--- src/rtl/alu_fifo_pkg.sv ---
// Shared types and widths for the ALU command master: command packing,
// result width, outstanding counter width and the issue FSM state encoding.
// Optional statistics counters are enabled with ALU_CMD_STATS_EN.
package alu_fifo_pkg;

    // Field widths of a command and of a returned result
    localparam int unsigned OP_W   = 2;
    localparam int unsigned OPND_W = 4;
    localparam int unsigned CMD_W  = 10;
    localparam int unsigned RES_W  = 9;

    // Outstanding counter width; MAX_OUT must fit in it
    localparam int unsigned OUT_W  = 4;

    // Bit positions of the command fields inside cmd_data
    localparam int unsigned CMD_OP_LSB = 8;
    localparam int unsigned CMD_A_LSB  = 4;
    localparam int unsigned CMD_B_LSB  = 0;

`ifdef ALU_CMD_STATS_EN
    // Width of the wrapping statistics counters
    localparam int unsigned STAT_W = 16;
`endif

    // ALU operation encoding carried in the op field
    typedef enum logic [OP_W-1:0] {
        OP_ADD = 2'd0,
        OP_SUB = 2'd1,
        OP_AND = 2'd2,
        OP_XOR = 2'd3
    } alu_op_e;

    // Command payload as it appears on cmd_data (op in the MSBs)
    typedef struct packed {
        alu_op_e             op;
        logic [OPND_W-1:0]   a;
        logic [OPND_W-1:0]   b;
    } alu_cmd_t;

    // Issue FSM states
    typedef enum logic [1:0] {
        ST_IDLE  = 2'd0,
        ST_SEND  = 2'd1,
        ST_STALL = 2'd2,
        ST_DRAIN = 2'd3
    } cmd_state_e;

    // Place the request fields at their command bit positions
    function automatic logic [CMD_W-1:0] pack_cmd(
        input logic [OP_W-1:0]   op,
        input logic [OPND_W-1:0] a,
        input logic [OPND_W-1:0] b
    );
        logic [CMD_W-1:0] cmd;
        cmd = '0;
        cmd[CMD_OP_LSB +: OP_W]  = op;
        cmd[CMD_A_LSB  +: OPND_W] = a;
        cmd[CMD_B_LSB  +: OPND_W] = b;
        return cmd;
    endfunction

endpackage

--- src/rtl/alu_cmd_queue.sv ---
// Synchronous command FIFO with full/empty/last flags and a head taken
// straight from the storage registers. A push to a full queue is accepted
// when a pop happens in the same cycle; i_clear empties it and wins over
// any push in that cycle.
module alu_cmd_queue
    import alu_fifo_pkg::*;
#(
    parameter int unsigned DEPTH = 4,
    parameter int unsigned WIDTH = CMD_W
) (
    input  logic             clk,
    input  logic             reset,
    input  logic             i_clear,
    input  logic             i_push,
    input  logic [WIDTH-1:0] i_data,
    input  logic             i_pop,
    output logic [WIDTH-1:0] o_head,
    output logic             o_full,
    output logic             o_empty,
    output logic             o_last
);

    localparam int unsigned AW = $clog2(DEPTH);

    logic [AW:0]      r_wr_ptr;
    logic [AW:0]      r_rd_ptr;
    logic [WIDTH-1:0] r_mem [DEPTH];

    logic             w_empty;
    logic             w_full;
    logic [AW:0]      w_count;
    logic             w_pop_ok;
    logic             w_push_ok;

    // Occupancy flags from the extra wrap bit of the pointers
    always_comb begin
        w_empty   = (r_wr_ptr == r_rd_ptr);
        w_full    = (r_wr_ptr == {~r_rd_ptr[AW], r_rd_ptr[AW-1:0]});
        w_count   = r_wr_ptr - r_rd_ptr;
        w_pop_ok  = i_pop && !w_empty;
        w_push_ok = i_push && (!w_full || w_pop_ok);
    end

    // Pointer update; clear discards everything including a same-cycle push
    always_ff @(posedge clk or negedge reset) begin
        if (!reset) begin
            r_wr_ptr <= '0;
            r_rd_ptr <= '0;
        end else if (i_clear) begin
            r_wr_ptr <= '0;
            r_rd_ptr <= '0;
        end else begin
            if (w_push_ok) begin
                r_wr_ptr <= r_wr_ptr + (AW+1)'(1);
            end
            if (w_pop_ok) begin
                r_rd_ptr <= r_rd_ptr + (AW+1)'(1);
            end
        end
    end

    // Entry storage; payload only, occupancy lives in the pointers
    always_ff @(posedge clk) begin
        if (w_push_ok && !i_clear) begin
            r_mem[r_wr_ptr[AW-1:0]] <= i_data;
        end
    end

    assign o_head  = r_mem[r_rd_ptr[AW-1:0]];
    assign o_full  = w_full;
    assign o_empty = w_empty;
    assign o_last  = (w_count == (AW+1)'(1));

endmodule

--- src/rtl/alu_cmd_master.sv ---
// Host-to-ALU command master: queues host requests, issues them to the ALU
// FIFO under an outstanding-command credit limit, forwards results with one
// cycle of latency and supports a flush that discards queued commands and
// waits for in-flight results. Define ALU_CMD_STATS_EN to add the
// stat_issued/stat_done counters.
module alu_cmd_master
    import alu_fifo_pkg::*;
#(
    parameter int unsigned QDEPTH  = 4,
    parameter int unsigned MAX_OUT = 8
) (
    input  logic              clk,
    input  logic              reset,
    input  logic              req_valid,
    output logic              req_ready,
    input  logic [OP_W-1:0]   req_op,
    input  logic [OPND_W-1:0] req_a,
    input  logic [OPND_W-1:0] req_b,
    output logic [CMD_W-1:0]  cmd_data,
    output logic              cmd_valid,
    input  logic              cmd_ready,
    input  logic              res_valid,
    input  logic [RES_W-1:0]  res_data,
    output logic              out_valid,
    output logic [RES_W-1:0]  out_data,
    output logic [OUT_W-1:0]  outstanding,
    output logic              err_unexp,
    input  logic              flush,
    output logic              busy
`ifdef ALU_CMD_STATS_EN
    ,
    output logic [STAT_W-1:0] stat_issued,
    output logic [STAT_W-1:0] stat_done
`endif
);

    cmd_state_e       r_state;
    cmd_state_e       w_state_nxt;

    logic             w_push;
    logic             w_pop;
    logic             w_ret;
    logic             w_unexp;
    logic             w_q_full;
    logic             w_q_empty;
    logic             w_q_last;
    logic             w_q_nonempty_nxt;
    logic [CMD_W-1:0] w_cmd_in;
    logic [CMD_W-1:0] w_q_head;
    logic [OUT_W-1:0] w_out_nxt;
    logic             w_cmd_valid;
    logic             w_req_ready;

    logic [OUT_W-1:0] r_outstanding;
    logic             r_out_valid;
    logic [RES_W-1:0] r_out_data;
    logic             r_err_unexp;

    // Handshakes, credit bookkeeping and queue occupancy after this edge
    always_comb begin
        w_cmd_in         = pack_cmd(req_op, req_a, req_b);
        w_push           = req_valid && w_req_ready;
        w_pop            = w_cmd_valid && cmd_ready;
        w_ret            = res_valid && (r_outstanding != '0);
        w_unexp          = res_valid && (r_outstanding == '0);
        w_out_nxt        = r_outstanding + OUT_W'(w_pop) - OUT_W'(w_ret);
        w_q_nonempty_nxt = w_push || (!w_q_empty && !(w_q_last && w_pop));
    end

    alu_cmd_queue #(
        .DEPTH (QDEPTH),
        .WIDTH (CMD_W)
    ) u_queue (
        .clk     (clk),
        .reset   (reset),
        .i_clear (flush),
        .i_push  (w_push),
        .i_data  (w_cmd_in),
        .i_pop   (w_pop),
        .o_head  (w_q_head),
        .o_full  (w_q_full),
        .o_empty (w_q_empty),
        .o_last  (w_q_last)
    );

    // FSM state register
    always_ff @(posedge clk or negedge reset) begin
        if (!reset) begin
            r_state <= ST_IDLE;
        end else begin
            r_state <= w_state_nxt;
        end
    end

    // Next state: the credit limit outranks queue occupancy, flush outranks all
    always_comb begin
        w_state_nxt = r_state;
        if (flush) begin
            w_state_nxt = ST_DRAIN;
        end else begin
            unique case (r_state)
                ST_DRAIN: begin
                    if (r_outstanding == '0) begin
                        w_state_nxt = ST_IDLE;
                    end
                end
                default: begin
                    if (w_out_nxt == OUT_W'(MAX_OUT)) begin
                        w_state_nxt = ST_STALL;
                    end else if (w_q_nonempty_nxt) begin
                        w_state_nxt = ST_SEND;
                    end else begin
                        w_state_nxt = ST_IDLE;
                    end
                end
            endcase
        end
    end

    // Moore outputs decoded from the state register and queue flags
    always_comb begin
        w_cmd_valid = 1'b0;
        w_req_ready = 1'b0;
        unique case (r_state)
            ST_IDLE:  w_req_ready = !w_q_full;
            ST_SEND: begin
                w_req_ready = !w_q_full;
                w_cmd_valid = 1'b1;
            end
            ST_STALL: w_req_ready = !w_q_full;
            ST_DRAIN: w_req_ready = 1'b0;
            default:  w_req_ready = 1'b0;
        endcase
    end

    // Outstanding credit count; unexpected results never underflow it
    always_ff @(posedge clk or negedge reset) begin
        if (!reset) begin
            r_outstanding <= '0;
        end else begin
            r_outstanding <= w_out_nxt;
        end
    end

    // Result forwarding stage and sticky unexpected-result flag
    always_ff @(posedge clk or negedge reset) begin
        if (!reset) begin
            r_out_valid <= 1'b0;
            r_out_data  <= '0;
            r_err_unexp <= 1'b0;
        end else begin
            r_out_valid <= res_valid;
            if (res_valid) begin
                r_out_data <= res_data;
            end
            if (w_unexp) begin
                r_err_unexp <= 1'b1;
            end
        end
    end

`ifdef ALU_CMD_STATS_EN
    logic [STAT_W-1:0] r_stat_issued;
    logic [STAT_W-1:0] r_stat_done;

    // Wrapping counters of command transfers and result beats
    always_ff @(posedge clk or negedge reset) begin
        if (!reset) begin
            r_stat_issued <= '0;
            r_stat_done   <= '0;
        end else begin
            if (w_pop) begin
                r_stat_issued <= r_stat_issued + STAT_W'(1);
            end
            if (res_valid) begin
                r_stat_done <= r_stat_done + STAT_W'(1);
            end
        end
    end

    assign stat_issued = r_stat_issued;
    assign stat_done   = r_stat_done;
`endif

    // Head data is only meaningful while presented, so hold zero otherwise
    assign cmd_data    = w_cmd_valid ? w_q_head : '0;
    assign cmd_valid   = w_cmd_valid;
    assign req_ready   = w_req_ready;
    assign out_valid   = r_out_valid;
    assign out_data    = r_out_data;
    assign outstanding = r_outstanding;
    assign err_unexp   = r_err_unexp;
    assign busy        = !w_q_empty || (r_outstanding != '0);

endmodule

--- config.mk ---
export PLATFORM = ihp-sg13g2
export DESIGN_NAME = alu_cmd_master
export DESIGN_NICKNAME = d
export VERILOG_FILES = /design/src/rtl/alu_fifo_pkg.sv /design/src/rtl/alu_cmd_queue.sv /design/src/rtl/alu_cmd_master.sv
export SDC_FILE = /design/constraint.sdc
export NUM_CORES = 1
export LEC_CHECK = 0
export ABC_AREA = 1
export BUFFER_PORTS_ARGS = -buffer_cell sg13g2_buf_2
export CAP_MARGIN = 20
export CORE_ASPECT_RATIO = 1.1
export CORE_MARGIN = 17
export CORE_UTILIZATION = 35
export CTS_CLUSTER_DIAMETER = 150
export DETAILED_ROUTE_END_ITERATION = 7
export GPL_TIMING_DRIVEN = 0
export HOLD_SLACK_MARGIN = 0.03
export PLACE_DENSITY = 0.57
export SLEW_MARGIN = 15
export SYNTH_ARGS = -nofsm -noshare
export SYNTH_HDL_FRONTEND = slang
export SYNTH_SLANG_ARGS = --single-unit
--- constraint.sdc ---
create_clock -name clk -period 1.6 [get_ports clk]
set_input_delay 0.32 -clock clk [delete_from_list [all_inputs] [get_ports clk]]
set_output_delay 0.32 -clock clk [all_outputs]
set_load 0.005 [all_outputs]
==> metrics.md, run 1 <==
| Metric | Value |
|---|---|
| Final hold viol count | `0` |
| Sequential area share after synthesis | `55.3%` |
| Hold slack | `0.110 ns` |
| Crit path launch type | `flop` |
| Final instance area | `7050 sq um` |
| Max-cap viol count | `0` |
| Warnings, synthesis | `1` |
| Post-DP HPWL | `9.06 mm` |
| Crit path from | `u_queue.r_wr_ptr[1]` |
| CTS tree | `done` |
| Synthesized netlist cell count | `353` |
| Final setup fails | `0` |
| Via-to-Cell Ratio | `5.44` |
| Core Rows | `34` |
| Number of synthesized register bits | `63` |
| Leakage | `558 nW` |
| Final Cycle Share | `91.7%` |
| Tightest Pin Transition | `0.234 ns` |
| Largest net degree at the start of global routing | `17` |
| Final Max Tran Viols | `0` |
| Total clock sinks | `63` |
| Synth Flop Type | `dfrbpq_1` |
| Routed WL | `11.8 mm` |
| GP Congestion | `0.523` |
| Skew final | `0.00605 ns` |
| Ports | `53` |
| Total CTS buffers | `17` |
| DR WL/cell | `24.3 um` |
| Rel. slew slack | `90.7%` |
| H-tree level count | `4` |
| Pwr Total | `5.13 mW` |
| Clock-pin slew on the worst setup and hold paths | `0.03 ns` |
| Most common cell after layout, fill and taps aside | `nand2_1` |
| Ratio of cells with drive above 1 in the final layout | `23.7%` |
| PwrDens | `727 nW/um^2` |
| Minimum clock period | `1.47 ns` |
| Crit path DAT | `1.15 ns` |
| Deepest clock path buffer count | `2` |
| Antenna violations before repair | `0` |
| Chip height | `166 um` |
| Status | `complete, but fails checks` |
| Commonest non-fill, non-tap cells in the layout | `73 x nand2_1, 66 x buf_2, 60 x dfrbpq_1` |
| Die area | `25700 sq um` |
| Gr usage total | `6.50%` |
| First-pass GRT wire length | `18.6 mm` |
| Port buffer count | `52` |
| # DRC | `0` |
| CP Class | `reg -> out` |
| Placed cell area | `6480 sq um` |
| Worst-Skew Late Latency | `0.33 ns` |
| Fillers | `942` |
| FMAX | `681 MHz` |
| Min-delay worst type | `in -> reg` |
| Root Buffer | `buf_4` |
| Failing checks | `max-fanout violations` |
| Pre-CTS setup slack | `0.0276 ns` |
| DR vias | `2645` |
| Hold path start | `res_valid` |
| Critical Path RT | `1.28 ns` |
| RSZ-0062 raised after global routing | `yes` |
| DR iter-0 viols | `102` |
| Synth area leader | `dfrbpq_1` |
| Cell area after synthesis | `5580 sq um` |
| Post-synth top area share | `55.3%` |
| Synth unique cells | `25` |
| Die width | `154 um` |
| Vias in the first global route | `2816` |
| Setup WS post-layout | `0.132 ns` |
| Area grow syn2layout | `26.3%` |
| Grt ovf | `0` |
| Avg Cell Area, Syn | `15.8 sq um` |
| Max-fanout violation count | `1` |
| Initial Util | `36.2%` |
| Crit-path max FO | `6` |
| Core area | `15400 sq um` |
| CP Capture Type | `primary output` |
| Inserted Diodes | `0` |
| Antenna Nets Post-Route | `0` |
| Reg2reg start | `u_queue.r_wr_ptr[0]` |
| IR drop worst, VDD | `14.6 mV` |
| Area contributors post-synth | `dfrbpq_1 55%, nand2_1 9.6%, o21ai_1 9.1%` |
| 1st-pass router iterations | `4` |
| Tap cells | `0` |
| # hold bufs at CTS | `0` |
| Nets | `512` |
| Setup TNS | `0 ns` |
-- per-layer routing --
metal | share of wire, % | global-route usage [%] | vias to the layer above | wire length, um
Metal4 | 2.5 | 0 | 4 | 297
Metal1 | - | - | 1421 | -
Metal2 | 52 | 15.6 | 1174 | 6090
Metal3 | 46 | 10.8 | 46 | 5410
Metal5 | 0.16 | 0 | - | 19
-- synth_stat cells (2+ instances only) --
cell type	count
inv_1	38
inv_2	2
a21oi_1	26
nand2b_1	21
dfrbpq_1	63
buf_2	4
buf_4	4
nand3_1	19
o21ai_1	56
nor3_1	4
nor2_2	2
nand2_1	74
mux2_1	9
xor2_1	3
xnor2_1	4
nor2_1	8
buf_1	8
-- timing repair --
action                                  CTS  global route
endpoints found under the hold margin     0             0
pin swaps                                 0             6
endpoints found under the setup margin    9            42
gates resized for setup                  11            31
setup buffers                             0             4
-- sequential cells by signal (all words and copies together), names as in the netlist --
register,flops
u_queue.r_rd_ptr,3
outstanding,4
u_queue.r_wr_ptr,3
out_valid,1
err_unexp,1
out_data,9
u_queue.r_mem,40
r_state,2
-- report_power, final --
part           switching (mW)  internal [mW]
clock network           0.441          0.754
registers               0.147           2.69
logic                   0.602          0.496
-- final timing paths --
check                                      end  slack [ns]  depth (start not counted)
max reg2reg                u_queue.r_mem[2][5]        0.15                         11
min in group asynchronous  u_queue.r_rd_ptr[0]        0.33                          2
min                                  out_valid        0.11                          1
max                                       busy        0.13                          6
min reg2reg                          err_unexp        0.28                          1
max in group asynchronous            out_valid        0.97                          3
-- logic make-up (layout without fill, tap and decap cells) --
group / Yosys count / count (layout) / share of synthesized area (%)
multiplexers: 9 / 9 / 2.93
buffers and inverters: 56 / 150 / 6.70
other: 1 / 40 / 0.130
flip-flops: 63 / 63 / 55.3
AO/OA/AOI/OAI: 83 / 83 / 13.6
AND/OR/NAND/NOR: 134 / 134 / 19.6
XOR/XNOR: 7 / 7 / 1.82
-- critical path: stages (launching register included) --
cell	delay, ns
dfrbpq_2	0.21
xor2_1	0.11
a21oi_1	0.13
nand2_2	0.09
nor2_1	0.13
nand2_1	0.07
buf_2	0.08
-- metrics by stage --
step	instances	util, %
2_1_floorplan	392	-
3_3_place_gp	444	41.1
3_5_place_dp	464	42.0
4_1_cts	482	44.8
5_1_grt	486	45.7
6_report	486	45.7
-- cell type report --
| cell class | count | area (sq um) | share of cell area [%] |
|---|---|---|---|
| flip-flops and latches | 63 | 3090 | 43.8 |
| repair buffers | 76 | 737 | 10.4 |
| inverters | 40 | 223 | 3.17 |
| plain buffers | 16 | 161 | 2.29 |
| clock buffers | 17 | 392 | 5.56 |
| clock inverters | 1 | 5.44 | 0.0772 |
| tie cells | 40 | 290 | 4.12 |
| multi-input cells | 233 | 2150 | 30.5 |
Note: power is estimated with default switching activity, not from simulation.
==> run 2: changes to the inputs <==
==> constraint.sdc (replaced) <==
create_clock -name clk -period 1.6 [get_ports clk]
set_input_delay 0.32 -clock clk [delete_from_list [all_inputs] [get_ports clk]]
set_output_delay 0.32 -clock clk [all_outputs]
set_load 0.02 [all_outputs]
==> metrics.md, run 2 (synthesis results as in run 1) <==
| Metric | Value |
|---|---|
| Status | `complete, but fails checks` |
| Failing checks | `max-fanout violations` |
| H-tree level count | `4` |
| Rel. slew slack | `90.7%` |
| Grt ovf | `0` |
| Port buffer count | `52` |
| Antenna violations before repair | `0` |
| Total clock sinks | `63` |
| Initial Util | `36.2%` |
| Gr usage total | `6.50%` |
| Final Max Tran Viols | `0` |
| Buf/Inv on CP | `1` |
| Crit path launch type | `flop` |
| CP Capture Type | `primary output` |
| Largest net degree at the start of global routing | `17` |
| Pwr Total | `5.26 mW` |
| Clock-pin slew on the worst setup and hold paths | `0.03 ns` |
| DR vias | `2660` |
| First-pass GRT wire length | `18.6 mm` |
| Finished Layout Cells | `487` |
| Commonest non-fill, non-tap cells in the layout | `73 x nand2_1, 60 x buf_2, 60 x dfrbpq_1` |
| Inserted Diodes | `0` |
| Cell Chain, Critical Path | `xor2_1, a21oi_1, nand2_2, nor2_1, nand2_1, buf_2` |
| Post-DP HPWL | `9.06 mm` |
| Total CTS buffers | `17` |
| Max reg flops | `40` |
| Skew final | `0.00731 ns` |
| Area grow syn2layout | `28.3%` |
| Antenna Nets Post-Route | `0` |
| PwrDens | `735 nW/um^2` |
| Tap cells | `0` |
| Setup WS post-layout | `0.104 ns` |
| 1st-pass router iterations | `4` |
| Nets | `513` |
| Critical path's largest stage delay | `0.21 ns` |
| Critical Path RT | `1.28 ns` |
| Final Cycle Share | `93.5%` |
| Pre-CTS setup slack | `0.0276 ns` |
| Setup TNS | `0 ns` |
| Tightest Pin Transition | `0.234 ns` |
| Placed cell area | `6480 sq um` |
| Die area | `25700 sq um` |
| Most common cell after layout, fill and taps aside | `nand2_1` |
| Vias in the first global route | `2816` |
| Max-fanout violation count | `1` |
| Crit-path max FO | `5` |
| Worst-Skew Late Latency | `0.33 ns` |
| Chip height | `166 um` |
| # DRC | `0` |
| DP Cell Count | `464` |
| Leakage | `554 nW` |
| Family with the most delay on the worst path | `simple AND/OR/NAND/NOR gates` |
| # hold bufs at CTS | `0` |
| CP Class | `reg -> out` |
| Minimum clock period | `1.50 ns` |
| Core area | `15400 sq um` |
| Max-cap viol count | `0` |
| Crit-path slowest cell | `dfrbpq_2` |
| Final instance area | `7160 sq um` |
| RSZ-0062 raised after global routing | `yes` |
| IR drop worst, VDD | `15.1 mV` |
| DR WL/cell | `24.4 um` |
| Hold slack | `0.109 ns` |
| Ratio of cells with drive above 1 in the final layout | `24.2%` |
| Core Rows | `34` |
| Ports | `53` |
| Min-delay worst type | `in -> reg` |
| Final core area utilization | `46.4%` |
| Root Buffer | `buf_4` |
| Deepest clock path buffer count | `2` |
| Final setup fails | `0` |
| FMAX | `668 MHz` |
| Via-to-Cell Ratio | `5.46` |
| Final hold viol count | `0` |
| Fillers | `937` |
| Die width | `154 um` |
| DR iter-0 viols | `108` |
| CTS tree | `done` |
| GP Congestion | `0.523` |
| Crit path DAT | `1.18 ns` |
| Routed WL | `11.9 mm` |
## run 2: repair_timing
| action | in CTS | in global routing |
|---|---|---|
| gates resized for setup | 15 | 37 |
| pin swaps | 0 | 8 |
| setup endpoints to repair | 9 | 42 |
| setup buffers | 0 | 5 |
## run 2: area by class of cell
| cell class | count | area [sq um] | share of cell area (%) |
|---|---|---|---|
| flip-flops and latches | 63 | 3090 | 43.2 |
| inverters | 40 | 225 | 3.14 |
| clock buffers | 17 | 392 | 5.48 |
| plain buffers | 16 | 196 | 2.74 |
| repair buffers | 77 | 797 | 11.1 |
| tie cells | 40 | 290 | 4.06 |
| clock inverters | 1 | 5.44 | 0.0760 |
| multi-input cells | 233 | 2160 | 30.2 |
## run 2: final timing paths
kind	startpoint	to	slack, ns	cells past startpoint
worst max-delay path	u_queue.r_rd_ptr[1]	busy	0.10	6
worst min-delay path	res_valid	out_valid	0.11	1
worst max register to register	u_queue.r_wr_ptr[1]	u_queue.r_mem[2][5]	0.14	11
worst min register to register	err_unexp	err_unexp	0.28	1
max in group asynchronous	reset	out_valid	0.97	3
min in group asynchronous	reset	u_queue.r_rd_ptr[0]	0.33	2
## run 2: where the power goes
| part | internal (mW) | switching [mW] |
|---|---|---|
| clock network | 0.754 | 0.441 |
| registers | 2.69 | 0.148 |
| logic | 0.526 | 0.708 |
| total | 3.97 | 1.30 |
## run 2: worst register-to-register path, stage delays in order, from the launching register on
cell and delay (ns):
dfrbpq_2 0.22, xor2_1 0.13, a21oi_1 0.07, nand2_2 0.06
nor2_2 0.04, nor3_2 0.13, inv_2 0.07, nor2_2 0.13
nand3_1 0.16, buf_4 0.12, buf_4 0.10, o21ai_1 0.09
## run 2: per-layer routing
layer   wire length, um  share of wire (%)  global-route usage, %  up-vias
Metal1                -                  -                      -     1426
Metal2             6130                 52                   15.6     1179
Metal3             5420                 46                   10.8       52
Metal4              314                2.6                      0        3
Metal5               15               0.13                      0        -
==> run 3: changes to the inputs <==
Settings changed: PLACE_DENSITY 0.57 to unset.
==> metrics.md, run 3 (synthesis results as in run 1) <==
| Metric | Value |
|---|---|
| Min-delay worst type | `in -> reg` |
| Hold slack | `0.105 ns` |
| Crit-path max FO | `8` |
| Status | `complete, but fails checks` |
| Final setup fails | `0` |
| First-pass GRT wire length | `18.5 mm` |
| DR WL/cell | `24.4 um` |
| Port buffer count | `52` |
| Final core area utilization | `45.6%` |
| Total clock sinks | `63` |
| Initial Util | `36.2%` |
| 1st-pass router iterations | `4` |
| Core Rows | `34` |
| Nets | `511` |
| DR vias | `2696` |
| Routed WL | `11.8 mm` |
| H-tree level count | `4` |
| Tightest Pin Transition | `0.240 ns` |
| Failing checks | `max-fanout violations` |
| GP Congestion | `0.505` |
| Minimum clock period | `1.53 ns` |
| Critical path's largest stage delay | `0.21 ns` |
| Family with the most delay on the worst path | `buffers and inverters` |
| Grt ovf | `0` |
| Antenna violations before repair | `0` |
| Die width | `154 um` |
| # DRC | `0` |
| Metal4 wire len | `387 um` |
| Largest net degree at the start of global routing | `17` |
| Ratio of cells with drive above 1 in the final layout | `22.7%` |
| RSZ-0062 raised after global routing | `yes` |
| CP Class | `reg -> out` |
| Placed cell area | `6480 sq um` |
| Crit path DAT | `1.21 ns` |
| Tap cells | `0` |
| Via-to-Cell Ratio | `5.56` |
| Fillers | `960` |
| Top layer in use | `Metal4` |
| Most common cell after layout, fill and taps aside | `nand2_1` |
| Deepest clock path buffer count | `2` |
| Ports | `53` |
| Crit path launch type | `flop` |
| Critical Path RT | `1.28 ns` |
| CTS tree | `done` |
| DR iter-0 viols | `158` |
| Max reg flops | `40` |
| Core area | `15400 sq um` |
| Max-cap viol count | `0` |
| Post-DP HPWL | `8.90 mm` |
| Area grow syn2layout | `25.9%` |
| Max-fanout violation count | `1` |
| Final hold viol count | `0` |
| Rel. slew slack | `90.4%` |
| Final Max Tran Viols | `0` |
| Die area | `25700 sq um` |
| Final Cycle Share | `95.7%` |
| PwrDens | `744 nW/um^2` |
| Crit-path slowest cell | `dfrbpq_2` |
| Root Buffer | `buf_4` |
| Inserted Diodes | `0` |
| FMAX | `653 MHz` |
| Worst-Skew Late Latency | `0.33 ns` |
| Skew final | `0.00375 ns` |
| WL Metal2 | `5.86 mm` |
| Leakage | `556 nW` |
| Clock-pin slew on the worst setup and hold paths | `0.03 ns` |
| Commonest non-fill, non-tap cells in the layout | `73 x nand2_1, 64 x buf_2, 60 x dfrbpq_1` |
| CP Capture Type | `primary output` |
| Total CTS buffers | `17` |
| Finished Layout Cells | `485` |
| Pwr Total | `5.23 mW` |
| Gr usage total | `6.42%` |
| Chip height | `166 um` |
| DP Cell Count | `464` |
| Buf/Inv on CP | `4` |
| Cell Chain, Critical Path | `inv_2, buf_2, buf_4, a21oi_1, o21ai_1, a21oi_1, buf_2` |
| Vias in the first global route | `2866` |
| Metal3 WL | `5.57 mm` |
| Antenna Nets Post-Route | `0` |
| Final instance area | `7030 sq um` |
| IR drop worst, VDD | `8.27 mV` |
run 3: cell count changes in the layout (fill, tap and decap cells not counted):
cell     delta
a21oi_1     +6
a21oi_2     -6
buf_8       -5
buf_2       +4
buf_4       -1
run 3: per-stage QoR:
stage,setup TNS (ns),worst slack [ns]
floorplan,0,0.404
global placement,0,0.178
detailed placement,0,0.00905
CTS,0,0.00100
global route,-0.0442,-0.0187
finish,0,0.0688
run 3: power breakdown:
group	total [mW]	switching [mW]	internal [mW]
Clock	1.19	0.436	0.753
Sequential	2.83	0.148	2.69
Combinational	1.21	0.704	0.503
run 3: final timing paths:
| path | startpoint | endpoint | slack, ns | depth (start not counted) |
|---|---|---|---|---|
| max | u_queue.r_rd_ptr[0] | cmd_data[8] | 0.07 | 7 |
| max reg2reg | u_queue.r_wr_ptr[1] | u_queue.r_mem[2][8] | 0.14 | 11 |
| min | res_valid | out_valid | 0.11 | 1 |
| min in group asynchronous | reset | r_state[0] | 0.31 | 2 |
| min reg2reg | u_queue.r_mem[0][9] | u_queue.r_mem[0][9] | 0.29 | 2 |
| max in group asynchronous | reset | outstanding[3] | 0.98 | 3 |
run 3: cell type report:
type / instances / area [sq um] / area share [%]
inverters: 40 / 225 / 3.20
clock buffers: 17 / 392 / 5.58
flip-flops and latches: 63 / 3090 / 44.0
repair buffers: 75 / 737 / 10.5
clock inverters: 1 / 5.44 / 0.0774
plain buffers: 16 / 160 / 2.27
tie cells: 40 / 290 / 4.13
multi-input cells: 233 / 2130 / 30.3
run 3: per-layer routing:
metal   GRT usage (%)  vias up
Metal4              0        0
Metal5              0        -
Metal3           11.0       74
Metal1              -     1422
Metal2           15.1     1200
run 3: repair_timing:
| item | CTS | global route |
|---|---|---|
| setup endpoints to repair | 9 | 41 |
| setup buffers | 0 | 3 |
| hold buffers | 0 | 0 |
| pin swaps | 0 | 6 |
| resized for setup | 12 | 25 |
